## src/rtl/vend_dispense_ctrl.sv

```systemverilog
// Dispense sequencer: turns vend/change pulses into motor runs and hopper pulses,
// tracks product stock and gates coin acceptance.
module vend_dispense_ctrl #(
  parameter int unsigned STOCK_W       = 8,
  parameter int unsigned INIT_STOCK    = 10,
  parameter int unsigned MOTOR_TIMEOUT = 200,
  parameter int unsigned CHANGE_PULSE  = 4
) (
  input  logic               clk,
  input  logic               reset,
  input  logic               vend_req,
  input  logic               change_req,
  input  logic               motor_done,
  input  logic               restock_valid,
  input  logic [STOCK_W-1:0] restock_qty,
  input  logic               fault_clear,
  output logic               motor_on,
  output logic               hopper_pulse,
  output logic               coin_enable,
  output logic               busy,
  output logic               fault,
  output logic               drop_err,
  output logic [STOCK_W-1:0] stock_count
);

  localparam int unsigned CntW = (CHANGE_PULSE > 1) ? $clog2(CHANGE_PULSE) : 1;
  localparam logic [15:0] TimeoutLast = 16'(MOTOR_TIMEOUT - 1);
  localparam logic [CntW-1:0] PulseLast = CntW'(CHANGE_PULSE - 1);

  typedef enum logic [1:0] {StIdle, StMotor, StChange, StFault} state_e;

  state_e              state_q, state_d;
  logic [15:0]         timer_q, timer_d;
  logic [CntW-1:0]     pulse_cnt_q, pulse_cnt_d;
  logic                change_pending_q, change_pending_d;
  logic                drop_err_q, drop_err_d;
  logic [STOCK_W-1:0]  stock_q, stock_d;
  logic [STOCK_W:0]    restock_sum;
  logic [STOCK_W-1:0]  restock_sat;
  logic                stock_empty;

  assign stock_empty = (stock_q == '0);
  // One extra bit catches overflow so the add can saturate at all-ones.
  assign restock_sum = {1'b0, stock_q} + {1'b0, restock_qty};
  assign restock_sat = restock_sum[STOCK_W] ? {STOCK_W{1'b1}} : restock_sum[STOCK_W-1:0];

  always_comb begin
    state_d          = state_q;
    timer_d          = timer_q;
    pulse_cnt_d      = pulse_cnt_q;
    change_pending_d = change_pending_q;
    stock_d          = stock_q;
    drop_err_d       = vend_req && ((state_q != StIdle) || stock_empty);

    unique case (state_q)
      StIdle: begin
        // Vend decision sees pre-restock stock; restock still lands this cycle.
        if (vend_req && !stock_empty) begin
          state_d          = StMotor;
          timer_d          = '0;
          change_pending_d = change_req;
        end
        if (restock_valid) stock_d = restock_sat;
      end
      StMotor: begin
        if (motor_done) begin
          stock_d = stock_q - STOCK_W'(1);
          if (change_pending_q) begin
            state_d     = StChange;
            pulse_cnt_d = '0;
          end else begin
            state_d = StIdle;
          end
        end else if (timer_q == TimeoutLast) begin
          state_d          = StFault;
          change_pending_d = 1'b0;
        end else begin
          timer_d = timer_q + 16'd1;
        end
      end
      StChange: begin
        if (pulse_cnt_q == PulseLast) begin
          state_d          = StIdle;
          change_pending_d = 1'b0;
        end else begin
          pulse_cnt_d = pulse_cnt_q + CntW'(1);
        end
      end
      StFault: begin
        if (restock_valid) stock_d = restock_sat;
        if (fault_clear) state_d = StIdle;
      end
      default: state_d = StIdle;
    endcase
  end

  always_ff @(posedge clk or posedge reset) begin
    if (reset) begin
      state_q          <= StIdle;
      timer_q          <= '0;
      pulse_cnt_q      <= '0;
      change_pending_q <= 1'b0;
      drop_err_q       <= 1'b0;
      stock_q          <= STOCK_W'(INIT_STOCK);
    end else begin
      state_q          <= state_d;
      timer_q          <= timer_d;
      pulse_cnt_q      <= pulse_cnt_d;
      change_pending_q <= change_pending_d;
      drop_err_q       <= drop_err_d;
      stock_q          <= stock_d;
    end
  end

  assign motor_on     = (state_q == StMotor);
  assign hopper_pulse = (state_q == StChange);
  assign busy         = (state_q == StMotor) || (state_q == StChange);
  assign fault        = (state_q == StFault);
  assign coin_enable  = (state_q == StIdle) && !stock_empty;
  assign drop_err     = drop_err_q;
  assign stock_count  = stock_q;

endmodule

```

## config.mk

```make
export PLATFORM = asap7
export DESIGN_NAME = vend_dispense_ctrl
export DESIGN_NICKNAME = d
export VERILOG_FILES = /design/src/rtl/vend_dispense_ctrl.sv
export SDC_FILE = /design/constraint.sdc
export NUM_CORES = 1
export LEC_CHECK = 0
export BUFFER_PORTS_ARGS = -buffer_cell BUFx3_ASAP7_75t_R
export CAP_MARGIN = 20
export CORE_MARGIN = 1
export CORE_UTILIZATION = 60
export CORNER = TC
export DETAILED_ROUTE_END_ITERATION = 7
export GPL_TIMING_DRIVEN = 0
export PLACE_DENSITY = 0.93
export SLEW_MARGIN = 40
export SYNTH_ARGS = -nofsm -noshare
export SYNTH_HDL_FRONTEND = slang
export SYNTH_SLANG_ARGS = --single-unit
export TNS_END_PERCENT = 1
```

## constraint.sdc

```tcl
# times in ps, capacitances in fF
create_clock -name clk -period 840 [get_ports clk]
set_input_delay 42 -clock clk [delete_from_list [all_inputs] [get_ports clk]]
set_output_delay 42 -clock clk [all_outputs]
set_load 2 [all_outputs]
```

## asap7_excerpts/config.mk

```make
# From asap7/config.mk (excerpt)
# The design's config.mk overrides what is set with ?=.
export DONT_USE_CELLS          = *x1p*_ASAP7* *xp*_ASAP7*
export DONT_USE_CELLS          += SDF* ICG*
export PLACE_DENSITY ?= 0.60
export MIN_ROUTING_LAYER       ?= M2
export MIN_CLK_ROUTING_LAYER   ?= M4
export MAX_ROUTING_LAYER       ?= M7
```

## asap7_excerpts/tech.lef

```lef
# From asap7/lef/asap7_tech_1x_201209.lef (excerpt)
LAYER M1
  TYPE ROUTING ;
  DIRECTION VERTICAL ;
  PITCH 0.036 ;
  WIDTH 0.018 ;
END M1
LAYER M2
  TYPE ROUTING ;
  DIRECTION HORIZONTAL ;
  WIDTH 0.018 ;
  PITCH 0.045 0.036 ;
END M2
LAYER M3
  TYPE ROUTING ;
  DIRECTION VERTICAL ;
  PITCH 0.036 ;
  WIDTH 0.018 ;
END M3
LAYER M4
  TYPE ROUTING ;
  DIRECTION HORIZONTAL ;
  PITCH 0.048 ;
  WIDTH 0.024 ;
END M4
LAYER M5
  TYPE ROUTING ;
  DIRECTION VERTICAL ;
  PITCH 0.048 ;
  WIDTH 0.024 ;
END M5
LAYER M6
  TYPE ROUTING ;
  DIRECTION HORIZONTAL ;
  PITCH 0.064 ;
  WIDTH 0.032 ;
END M6
LAYER M7
  TYPE ROUTING ;
  DIRECTION VERTICAL ;
  PITCH 0.064 ;
  WIDTH 0.032 ;
  TYPE ROUTING ;
  DIRECTION VERTICAL ;
END M7
# From asap7/lef/asap7sc7p5t_28_R_1x_220121a.lef (excerpt)
SITE asap7sc7p5t
  CLASS CORE ;
  SIZE 0.054 BY 0.270 ;
END asap7sc7p5t
```

## asap7_excerpts/setRC.tcl

```tcl
# From asap7/setRC.tcl (excerpt)
# kohm/um and fF/um, for estimates until the routed wires are extracted.
set_layer_rc -layer M2 -resistance 4.62311E-02 -capacitance 1.84542E-01
set_layer_rc -layer M3 -resistance 3.63251E-02 -capacitance 1.53955E-01
set_layer_rc -layer M4 -resistance 2.03083E-02 -capacitance 1.89434E-01
set_layer_rc -layer M5 -resistance 1.93005E-02 -capacitance 1.71593E-01
set_layer_rc -layer M6 -resistance 1.18619E-02 -capacitance 1.76146E-01
set_layer_rc -layer M7 -resistance 1.25311E-02 -capacitance 1.47030E-01
set_wire_rc -signal -resistance 3.23151E-02 -capacitance 1.73323E-01
set_wire_rc -clock -resistance 5.13971E-02 -capacitance 1.44549E-01
```

## asap7_excerpts/cells.lib

```liberty
/* Excerpt of the cell library that the flow read, with its values unchanged. Cells: for some kinds
   of gate, the type with the most instances after synthesis. Some cells of the worst setup path
   after synthesis are included. Some of that path's arcs have their delay table, with only the
   index points near the path's slews and loads. Of an arc's conditions, only those that set its
   delay on the path are kept. All files have the units and conditions of the first. Other cells,
   attributes and tables are omitted. */
/* asap7/lib/NLDM/asap7sc7p5t_AO_RVT_TT_nldm_211120.lib.gz */
library (asap7sc7p5t_AO_RVT_TT_nldm_211120) {
  delay_model : table_lookup;
  capacitive_load_unit (1,ff);
  leakage_power_unit : "1pW";
  time_unit : "1ps";
  voltage_unit : "1V";
  input_threshold_pct_fall : 50;
  input_threshold_pct_rise : 50;
  nom_temperature : 25;
  nom_voltage : 0.7;
  output_threshold_pct_fall : 50;
  output_threshold_pct_rise : 50;
  slew_lower_threshold_pct_fall : 10;
  slew_lower_threshold_pct_rise : 10;
  slew_upper_threshold_pct_fall : 90;
  slew_upper_threshold_pct_rise : 90;
  operating_conditions (PVT_0P7V_25C) {
    process : 1;
    temperature : 25;
    voltage : 0.7;
  }
  lu_table_template (delay_template_7x7_x1) {
    variable_1 : input_net_transition;
    variable_2 : total_output_net_capacitance;
  }
  cell (AO21x1_ASAP7_75t_R) {
    area : 0.08748;
    leakage_power () {
      value : 121.333;
    }
    pin (Y) {
      direction : output;
      function : "(A1 * A2) + (B)";
      timing () {
        related_pin : "A2";
        timing_sense : positive_unate;
        timing_type : combinational;
        cell_fall (delay_template_7x7_x1) {
          index_1 ("10, 20, 40, 80");
          index_2 ("0.72, 1.44, 2.88");
          values ( \
            "20.3209, 23.341, 28.467", \
            "23.3386, 26.3504, 31.5679", \
            "28.2761, 31.4172, 36.8163", \
            "35.1346, 38.3814, 43.853" \
          );
        }
      }
    }
    pin (A1) {
      direction : input;
      capacitance : 0.556025;
      rise_capacitance : 0.556025;
      fall_capacitance : 0.547479;
    }
    pin (A2) {
      direction : input;
      capacitance : 0.57002;
      rise_capacitance : 0.57002;
      fall_capacitance : 0.56961;
    }
    pin (B) {
      direction : input;
      capacitance : 0.570737;
      rise_capacitance : 0.56451;
      fall_capacitance : 0.570737;
    }
  }
}
/* asap7/lib/NLDM/asap7sc7p5t_INVBUF_RVT_TT_nldm_220122.lib.gz */
library (asap7sc7p5t_INVBUF_RVT_TT_nldm_211120) {
  lu_table_template (delay_template_7x7_x1) {
    variable_1 : input_net_transition;
    variable_2 : total_output_net_capacitance;
  }
  cell (INVx1_ASAP7_75t_R) {
    area : 0.04374;
    leakage_power () {
      value : 51.1588;
    }
    pin (Y) {
      direction : output;
      function : "!A";
      timing () {
        related_pin : "A";
        timing_sense : negative_unate;
        timing_type : combinational;
        cell_fall (delay_template_7x7_x1) {
          index_1 ("20, 40");
          index_2 ("2.88, 5.76");
          values ( \
            "18.4017, 27.697", \
            "24.5832, 35.049" \
          );
        }
      }
    }
    pin (A) {
      direction : input;
      capacitance : 0.619928;
      rise_capacitance : 0.619928;
      fall_capacitance : 0.619647;
    }
  }
}
/* asap7/lib/NLDM/asap7sc7p5t_OA_RVT_TT_nldm_211120.lib.gz */
library (asap7sc7p5t_OA_RVT_TT_nldm_211120) {
  cell (OA21x2_ASAP7_75t_R) {
    area : 0.10206;
    leakage_power () {
      value : 177.822;
    }
    pin (Y) {
      direction : output;
      function : "(A1 * B) + (A2 * B)";
    }
    pin (A1) {
      direction : input;
      capacitance : 0.554684;
      rise_capacitance : 0.547145;
      fall_capacitance : 0.554684;
    }
    pin (A2) {
      direction : input;
      capacitance : 0.584891;
      rise_capacitance : 0.583924;
      fall_capacitance : 0.584891;
    }
    pin (B) {
      direction : input;
      capacitance : 0.572654;
      rise_capacitance : 0.572654;
      fall_capacitance : 0.565111;
    }
  }
}
/* asap7/lib/NLDM/asap7sc7p5t_SEQ_RVT_TT_nldm_220123.lib */
library (asap7sc7p5t_SEQ_RVT_TT_nldm_220123) {
  cell (DFFASRHQNx1_ASAP7_75t_R) {
    area : 0.37908;
    leakage_power () {
      value : 288.555;
    }
    pin (QN) {
      direction : output;
      function : "IQN";
    }
    pin (CLK) {
      direction : input;
      capacitance : 0.462899;
      rise_capacitance : 0.462899;
      fall_capacitance : 0.461096;
    }
    pin (D) {
      direction : input;
      capacitance : 0.561679;
      rise_capacitance : 0.561679;
      fall_capacitance : 0.558755;
    }
    pin (RESETN) {
      direction : input;
      capacitance : 0.73979;
      rise_capacitance : 0.73979;
      fall_capacitance : 0.737324;
    }
    pin (SETN) {
      direction : input;
      capacitance : 1.07945;
      rise_capacitance : 1.07724;
      fall_capacitance : 1.07945;
    }
    ff (IQN,IQNN) {
      clear : "!SETN";
      clocked_on : "CLK";
      next_state : "!D";
      preset : "!RESETN";
    }
  }
}
/* asap7/lib/NLDM/asap7sc7p5t_SIMPLE_RVT_TT_nldm_211120.lib.gz */
library (asap7sc7p5t_SIMPLE_RVT_TT_nldm_211120) {
  lu_table_template (delay_template_7x7_x1) {
    variable_1 : input_net_transition;
    variable_2 : total_output_net_capacitance;
  }
  cell (FAx1_ASAP7_75t_R) {
    area : 0.20412;
    pin (CON) {
      direction : output;
      function : "(!A * !B) + (!A * !CI) + (!B * !CI)";
      timing () {
        related_pin : "CI";
        timing_sense : negative_unate;
        timing_type : combinational;
        when : "(A * !B)";
        cell_fall (delay_template_7x7_x1) {
          index_1 ("20, 40, 80");
          index_2 ("1.44, 2.88");
          values ( \
            "23.1991, 31.6901", \
            "29.6789, 38.1638", \
            "38.7484, 50.0536" \
          );
        }
      }
    }
    pin (SN) {
      direction : output;
      function : "(A * B * !CI) + (A * !B * CI) + (!A * B * CI) + (!A * !B * !CI)";
    }
    pin (A) {
      direction : input;
      capacitance : 1.82696;
      rise_capacitance : 1.82329;
      fall_capacitance : 1.82696;
    }
    pin (B) {
      direction : input;
      capacitance : 1.99671;
      rise_capacitance : 1.99586;
      fall_capacitance : 1.99671;
    }
    pin (CI) {
      direction : input;
      capacitance : 1.49446;
      rise_capacitance : 1.4923;
      fall_capacitance : 1.49446;
    }
  }
  cell (NAND2x1_ASAP7_75t_R) {
    area : 0.08748;
    pin (Y) {
      direction : output;
      function : "(!A) + (!B)";
      timing () {
        related_pin : "A";
        timing_sense : negative_unate;
        timing_type : combinational;
        cell_rise (delay_template_7x7_x1) {
          index_1 ("10, 20, 40");
          index_2 ("0.72, 1.44, 2.88, 5.76");
          values ( \
            "12.0925, 15.154, 20.9162, 32.3863", \
            "15.7507, 18.7545, 24.5881, 36.0576", \
            "21.3315, 25.3203, 32.1452, 43.7216" \
          );
        }
      }
    }
    pin (A) {
      direction : input;
      capacitance : 0.990183;
      rise_capacitance : 0.990183;
      fall_capacitance : 0.953971;
    }
    pin (B) {
      direction : input;
      capacitance : 0.990331;
      rise_capacitance : 0.988843;
      fall_capacitance : 0.990331;
    }
  }
}
```

Use of the excerpt's cells after synthesis
- cells by type (library cell ; number ; area (sq um)):
    DFFASRHQNx1 ; 30 ; 11.372
    AO21x1 ; 29 ; 2.537
    INVx1 ; 29 ; 1.268
    OA21x2 ; 20 ; 2.041
    NAND2x1 ; 18 ; 1.575
    FAx1 ; 1 ; 0.204
    types not in the excerpt (25) ; 149 ; 15.776
    all cells ; 276 ; 34.773

Worst setup path after synthesis, arc by arc
Ideal clock, no wire load.
- path kind: reg-to-reg
- clock arrival at the launching flip-flop: 0.0 ps
- arc by arc (library cell ; pins ; edges ; input transition (ps) ; fanout ; load (fF) ; cell delay (ps) ; output arrival (ps)):
    DFFASRHQNx1 ; CLK to QN ; rise to rise ; 0.0 ; 1 ; 0.53 ; 48.2 ; 48.2
    BUFx2 ; A to Y ; rise to rise ; 17.2 ; 7 ; 4.67 ; 28.4 ; 76.6
    INVx1 ; A to Y ; rise to fall ; 24.4 ; 4 ; 3.97 ; 23.4 ; 100.0
    NAND2x1 ; A to Y ; fall to rise ; 30.7 ; 1 ; 1.49 ; 22.5 ; 122.4
    FAx1 ; CI to CON ; rise to fall ; 24.5 ; 3 ; 1.88 ; 27.3 ; 149.7
    OR2x2 ; B to Y ; fall to fall ; 46.1 ; 2 ; 1.09 ; 33.7 ; 183.4
    AO221x1 ; B1 to Y ; fall to fall ; 11.1 ; 3 ; 2.03 ; 34.5 ; 217.8
    AO21x1 ; A2 to Y ; fall to fall ; 21.1 ; 1 ; 0.52 ; 22.8 ; 240.6
    AO221x1 ; B1 to Y ; fall to fall ; 8.8 ; 2 ; 0.95 ; 29.0 ; 269.6
    AO32x1 ; A2 to Y ; fall to fall ; 14.1 ; 2 ; 0.98 ; 31.6 ; 301.2
    AO21x1 ; A2 to Y ; fall to fall ; 14.0 ; 5 ; 2.85 ; 29.6 ; 330.8
    OR3x1 ; B to Y ; fall to fall ; 23.6 ; 1 ; 0.40 ; 30.2 ; 360.9
    OA211x2 ; C to Y ; fall to fall ; 10.0 ; 1 ; 0.56 ; 36.1 ; 397.1
- data arrival time: 397.1 ps
- required time: 831.5 ps
- setup slack: 434.4 ps

==> key figures <==
GRT
  • Total GRT Usage: 9.71%
  • Grt ovf: 0
  • Vias in the first global route: 2603
  • First-pass GRT wire length: 1150 um
  • Pin count of the biggest net entering global routing: 31

Critical path
  • Kind of end point of the critical path: flop
  • Arr. time, crit path: 482 ps
  • Crit-path cells: BUFx2, INVx1, NAND2x1, FAx1, AND2x2, AO221x1, AO21x1, AO221x1, AO32x1, AO21x1, OR3x1, OA211x2
  • Critical-path top delay cell: DFFASRHQNx1
  • Setup crit start kind: flop
  • Worst r2r src: stock_count[0]
  • CP Data Required Time: 885 ps
  • Crit path buffers/inverters: 2
  • Crit path max-delay family: compound AO/OA/AOI/OAI gates
  • Origin of the worst setup path: stock_count[0]
  • CP max FO: 7
  • CP Class: reg2reg
  • Critical Path Max Stage Delay: 58 ps

STA
  • Clock Skews: 5.39 ps
  • Setup-failing EPs final: 0
  • Worst hold slack: 5.83 ps
  • Final worst path period share: 52.0%
  • Worst slew pin tran: 139 ps
  • RSZ-0062 raised after global routing: false
  • Fmax: 2290 MHz
  • Slew Viols, Final: 0
  • Setup TNS: 0 ps
  • Slew HR: 56.5%
  • Setup slack after layout: 403 ps
  • Final min period: 437 ps
  • Endpoints failing hold: 0

Pwr
  • PwrDens: 6720 mW/mm^2
  • Static Leakage: 0.0310 uW
  • Peak supply drop: 1640 uV

CTS
  • Root buffer cell: BUFx2
  • Htree depth: 2
  • Clock latency on the worst-skew pair: 51 ps
  • # hold bufs at CTS: 0
  • Clock Sinks: 30
  • Post-CTS Resized: 0
  • TritonCTS clock tree: built
  • Postcts setup bufs: 0
  • Worst-case clock buffer depth: 2
  • TritonCTS Buffers: 5
  • CTS clk-pin slew, worst paths: 31 ps

Die
  • Die X-Extent: 9.61 um
  • Core Area: 55.1 um^2
  • Starting Density: 63.1%
  • Core Rows: 27
  • Die Y: 9.61 um
  • Die area: 92.4 um^2
  • IO Count: 29

Logic synthesis
  • Synth cell types: 31
  • Adder-cell share of the synthesized area: 1.34%
  • Simple-gate share of the synthesized area: 23.8%
  • Top-count cell post-synth: DFFASRHQNx1
  • #FFs+latches synth: 30
  • Top cells by count, synth: DFFASRHQNx1 (30), AO21x1 (29), INVx1 (29)
  • Largest cells by area after synthesis: DFFASRHQNx1 (33%), AO21x1 (7.3%), OAI21x1 (6.0%)
  • Main combinational cell family by area after synthesis: compound AO/OA/AOI/OAI gates
  • Area leader, netlist: DFFASRHQNx1
  • Syn avg cell area: 0.126 um^2
  • Post-synth ARST share: 100%
  • Complex-gate fraction of the synthesized area: 31.4%
  • Post-Syn Area: 34.8 um^2
  • Seq/Total Area, Yosys: 32.7%
  • Post-Syn Instances: 276
  • Top cell type's share of synthesized area: 32.7%
  • XOR/XNOR Fraction of Synth Area: 3.23%
  • Yosys warnings: 1
  • Post-synth top flop: DFFASRHQNx1

Detailed routing
  • Vias: 2825
  • Routed WL per cell: 1.74 um
  • DRC viols: 0
  • Final ANT Viol Nets: 0
  • Final WL: 681 um
  • Via-to-Cell Ratio: 7.21
  • DR pass1 iterations: 4
  • Initial DRC count: 84

Place
  • Hpwl dp: 520 um
  • Routability cong.: 0.545
  • Worst slack, placed: 415 ps
  • I/O Buffers: 26

Worst hold path
  • Min-Delay Path Class: in2reg
  • Beginning of the worst hold path: vend_req

Layout
  • FILL cells: 303
  • Ant diodes: 0
  • Fin util: 73.5%
  • Layout Area Growth over Synthesis: 16.5%
  • Final #Nets: 354
  • Fraction of layout cells with a size suffix above 1: 32.2%

Flow run
  • Max_cap viols: 0

Run status
  • Status: finished clean
[placed cells by master, fill, tap and decap left out, types with 15 or more instances in the layout]
cell / Yosys / layout
AO21x1: 29 / 29
BUFx2: 18 / 23
BUFx3: 0 / 26
DFFASRHQNx1: 30 / 30
INVx1: 29 / 28
NAND2x1: 18 / 18
OA21x2: 20 / 20
OAI21x1: 18 / 18
OR3x1: 15 / 15
TIEHIx1: 1 / 30
[path summary, 6_finish.rpt]
check	to	slack [ps]	depth (start not counted)
max	stock_count[4]	403	12
min	drop_err	6	3
min reg2reg	timer_q[7]	62	1
max in group asynchronous	stock_count[3]	762	2
min in group asynchronous	timer_q[0]	13	2
max reg2reg	stock_count[4]	403	12
[cell families (layout without fill, tap and decap cells)]
kind of cell	count (synthesis)	count (layout)
AO/OA/AOI/OAI	99	99
AND/OR/NAND/NOR	89	89
buffers and inverters	47	80
flip-flops	30	30
XOR/XNOR	7	7
adder cells (fa/ha/maj)	3	3
other	1	30
[flip-flops by register name, indices dropped and copies added, names as in the netlist]
signal	count
state_q	2
change_pending_q	1
stock_count	8
pulse_cnt_q	2
timer_q	16
drop_err	1
[layer usage]
metal | part of all wire (%) | up-vias | wire length, um | GRT usage [%]
M1 | - | 1077 | - | -
M7 | 0 | - | 0 | 0
M2 | 33 | 1519 | 226 | 21.0
M5 | 3.1 | 0 | 21 | 3.19
M4 | 11 | 20 | 72 | 2.28
M3 | 53 | 209 | 361 | 20.7
M6 | 0 | 0 | 0 | 0
[metrics by stage]
stage	instance area (um^2)	std cells	total power, uW
finish	40.5	392	272
global route	40.5	392	282
CTS	40.5	392	272
detailed placement	39.9	385	247
global placement	39.9	385	244
floorplan	36.0	305	216
[report_power, final]
part	switching, uW	internal, uW	total, uW
Clock	14.6	10.5	25.1
Combinational	89.9	79.7	170
Sequential	17.1	60.5	77.6
[layout make-up]
cell class	count	area (um^2)	area share [%]
multi-input combinational	198	20.8	51.3
sequential	30	11.4	28.1
timing repair buffer	26	2.27	5.61
tap	54	1.57	3.89
buffer	18	1.31	3.24
tie	30	1.31	3.24
inverter	29	1.28	3.17
clock buffer	6	0.539	1.33
clock inverter	1	0.0729	0.180
[tightest hold or removal path: cells and delay by family]
kind	cells	cell delay [ps]
buf+inv	2	23
simple gates	1	10
Note: power is estimated with default switching activity, not from simulation.
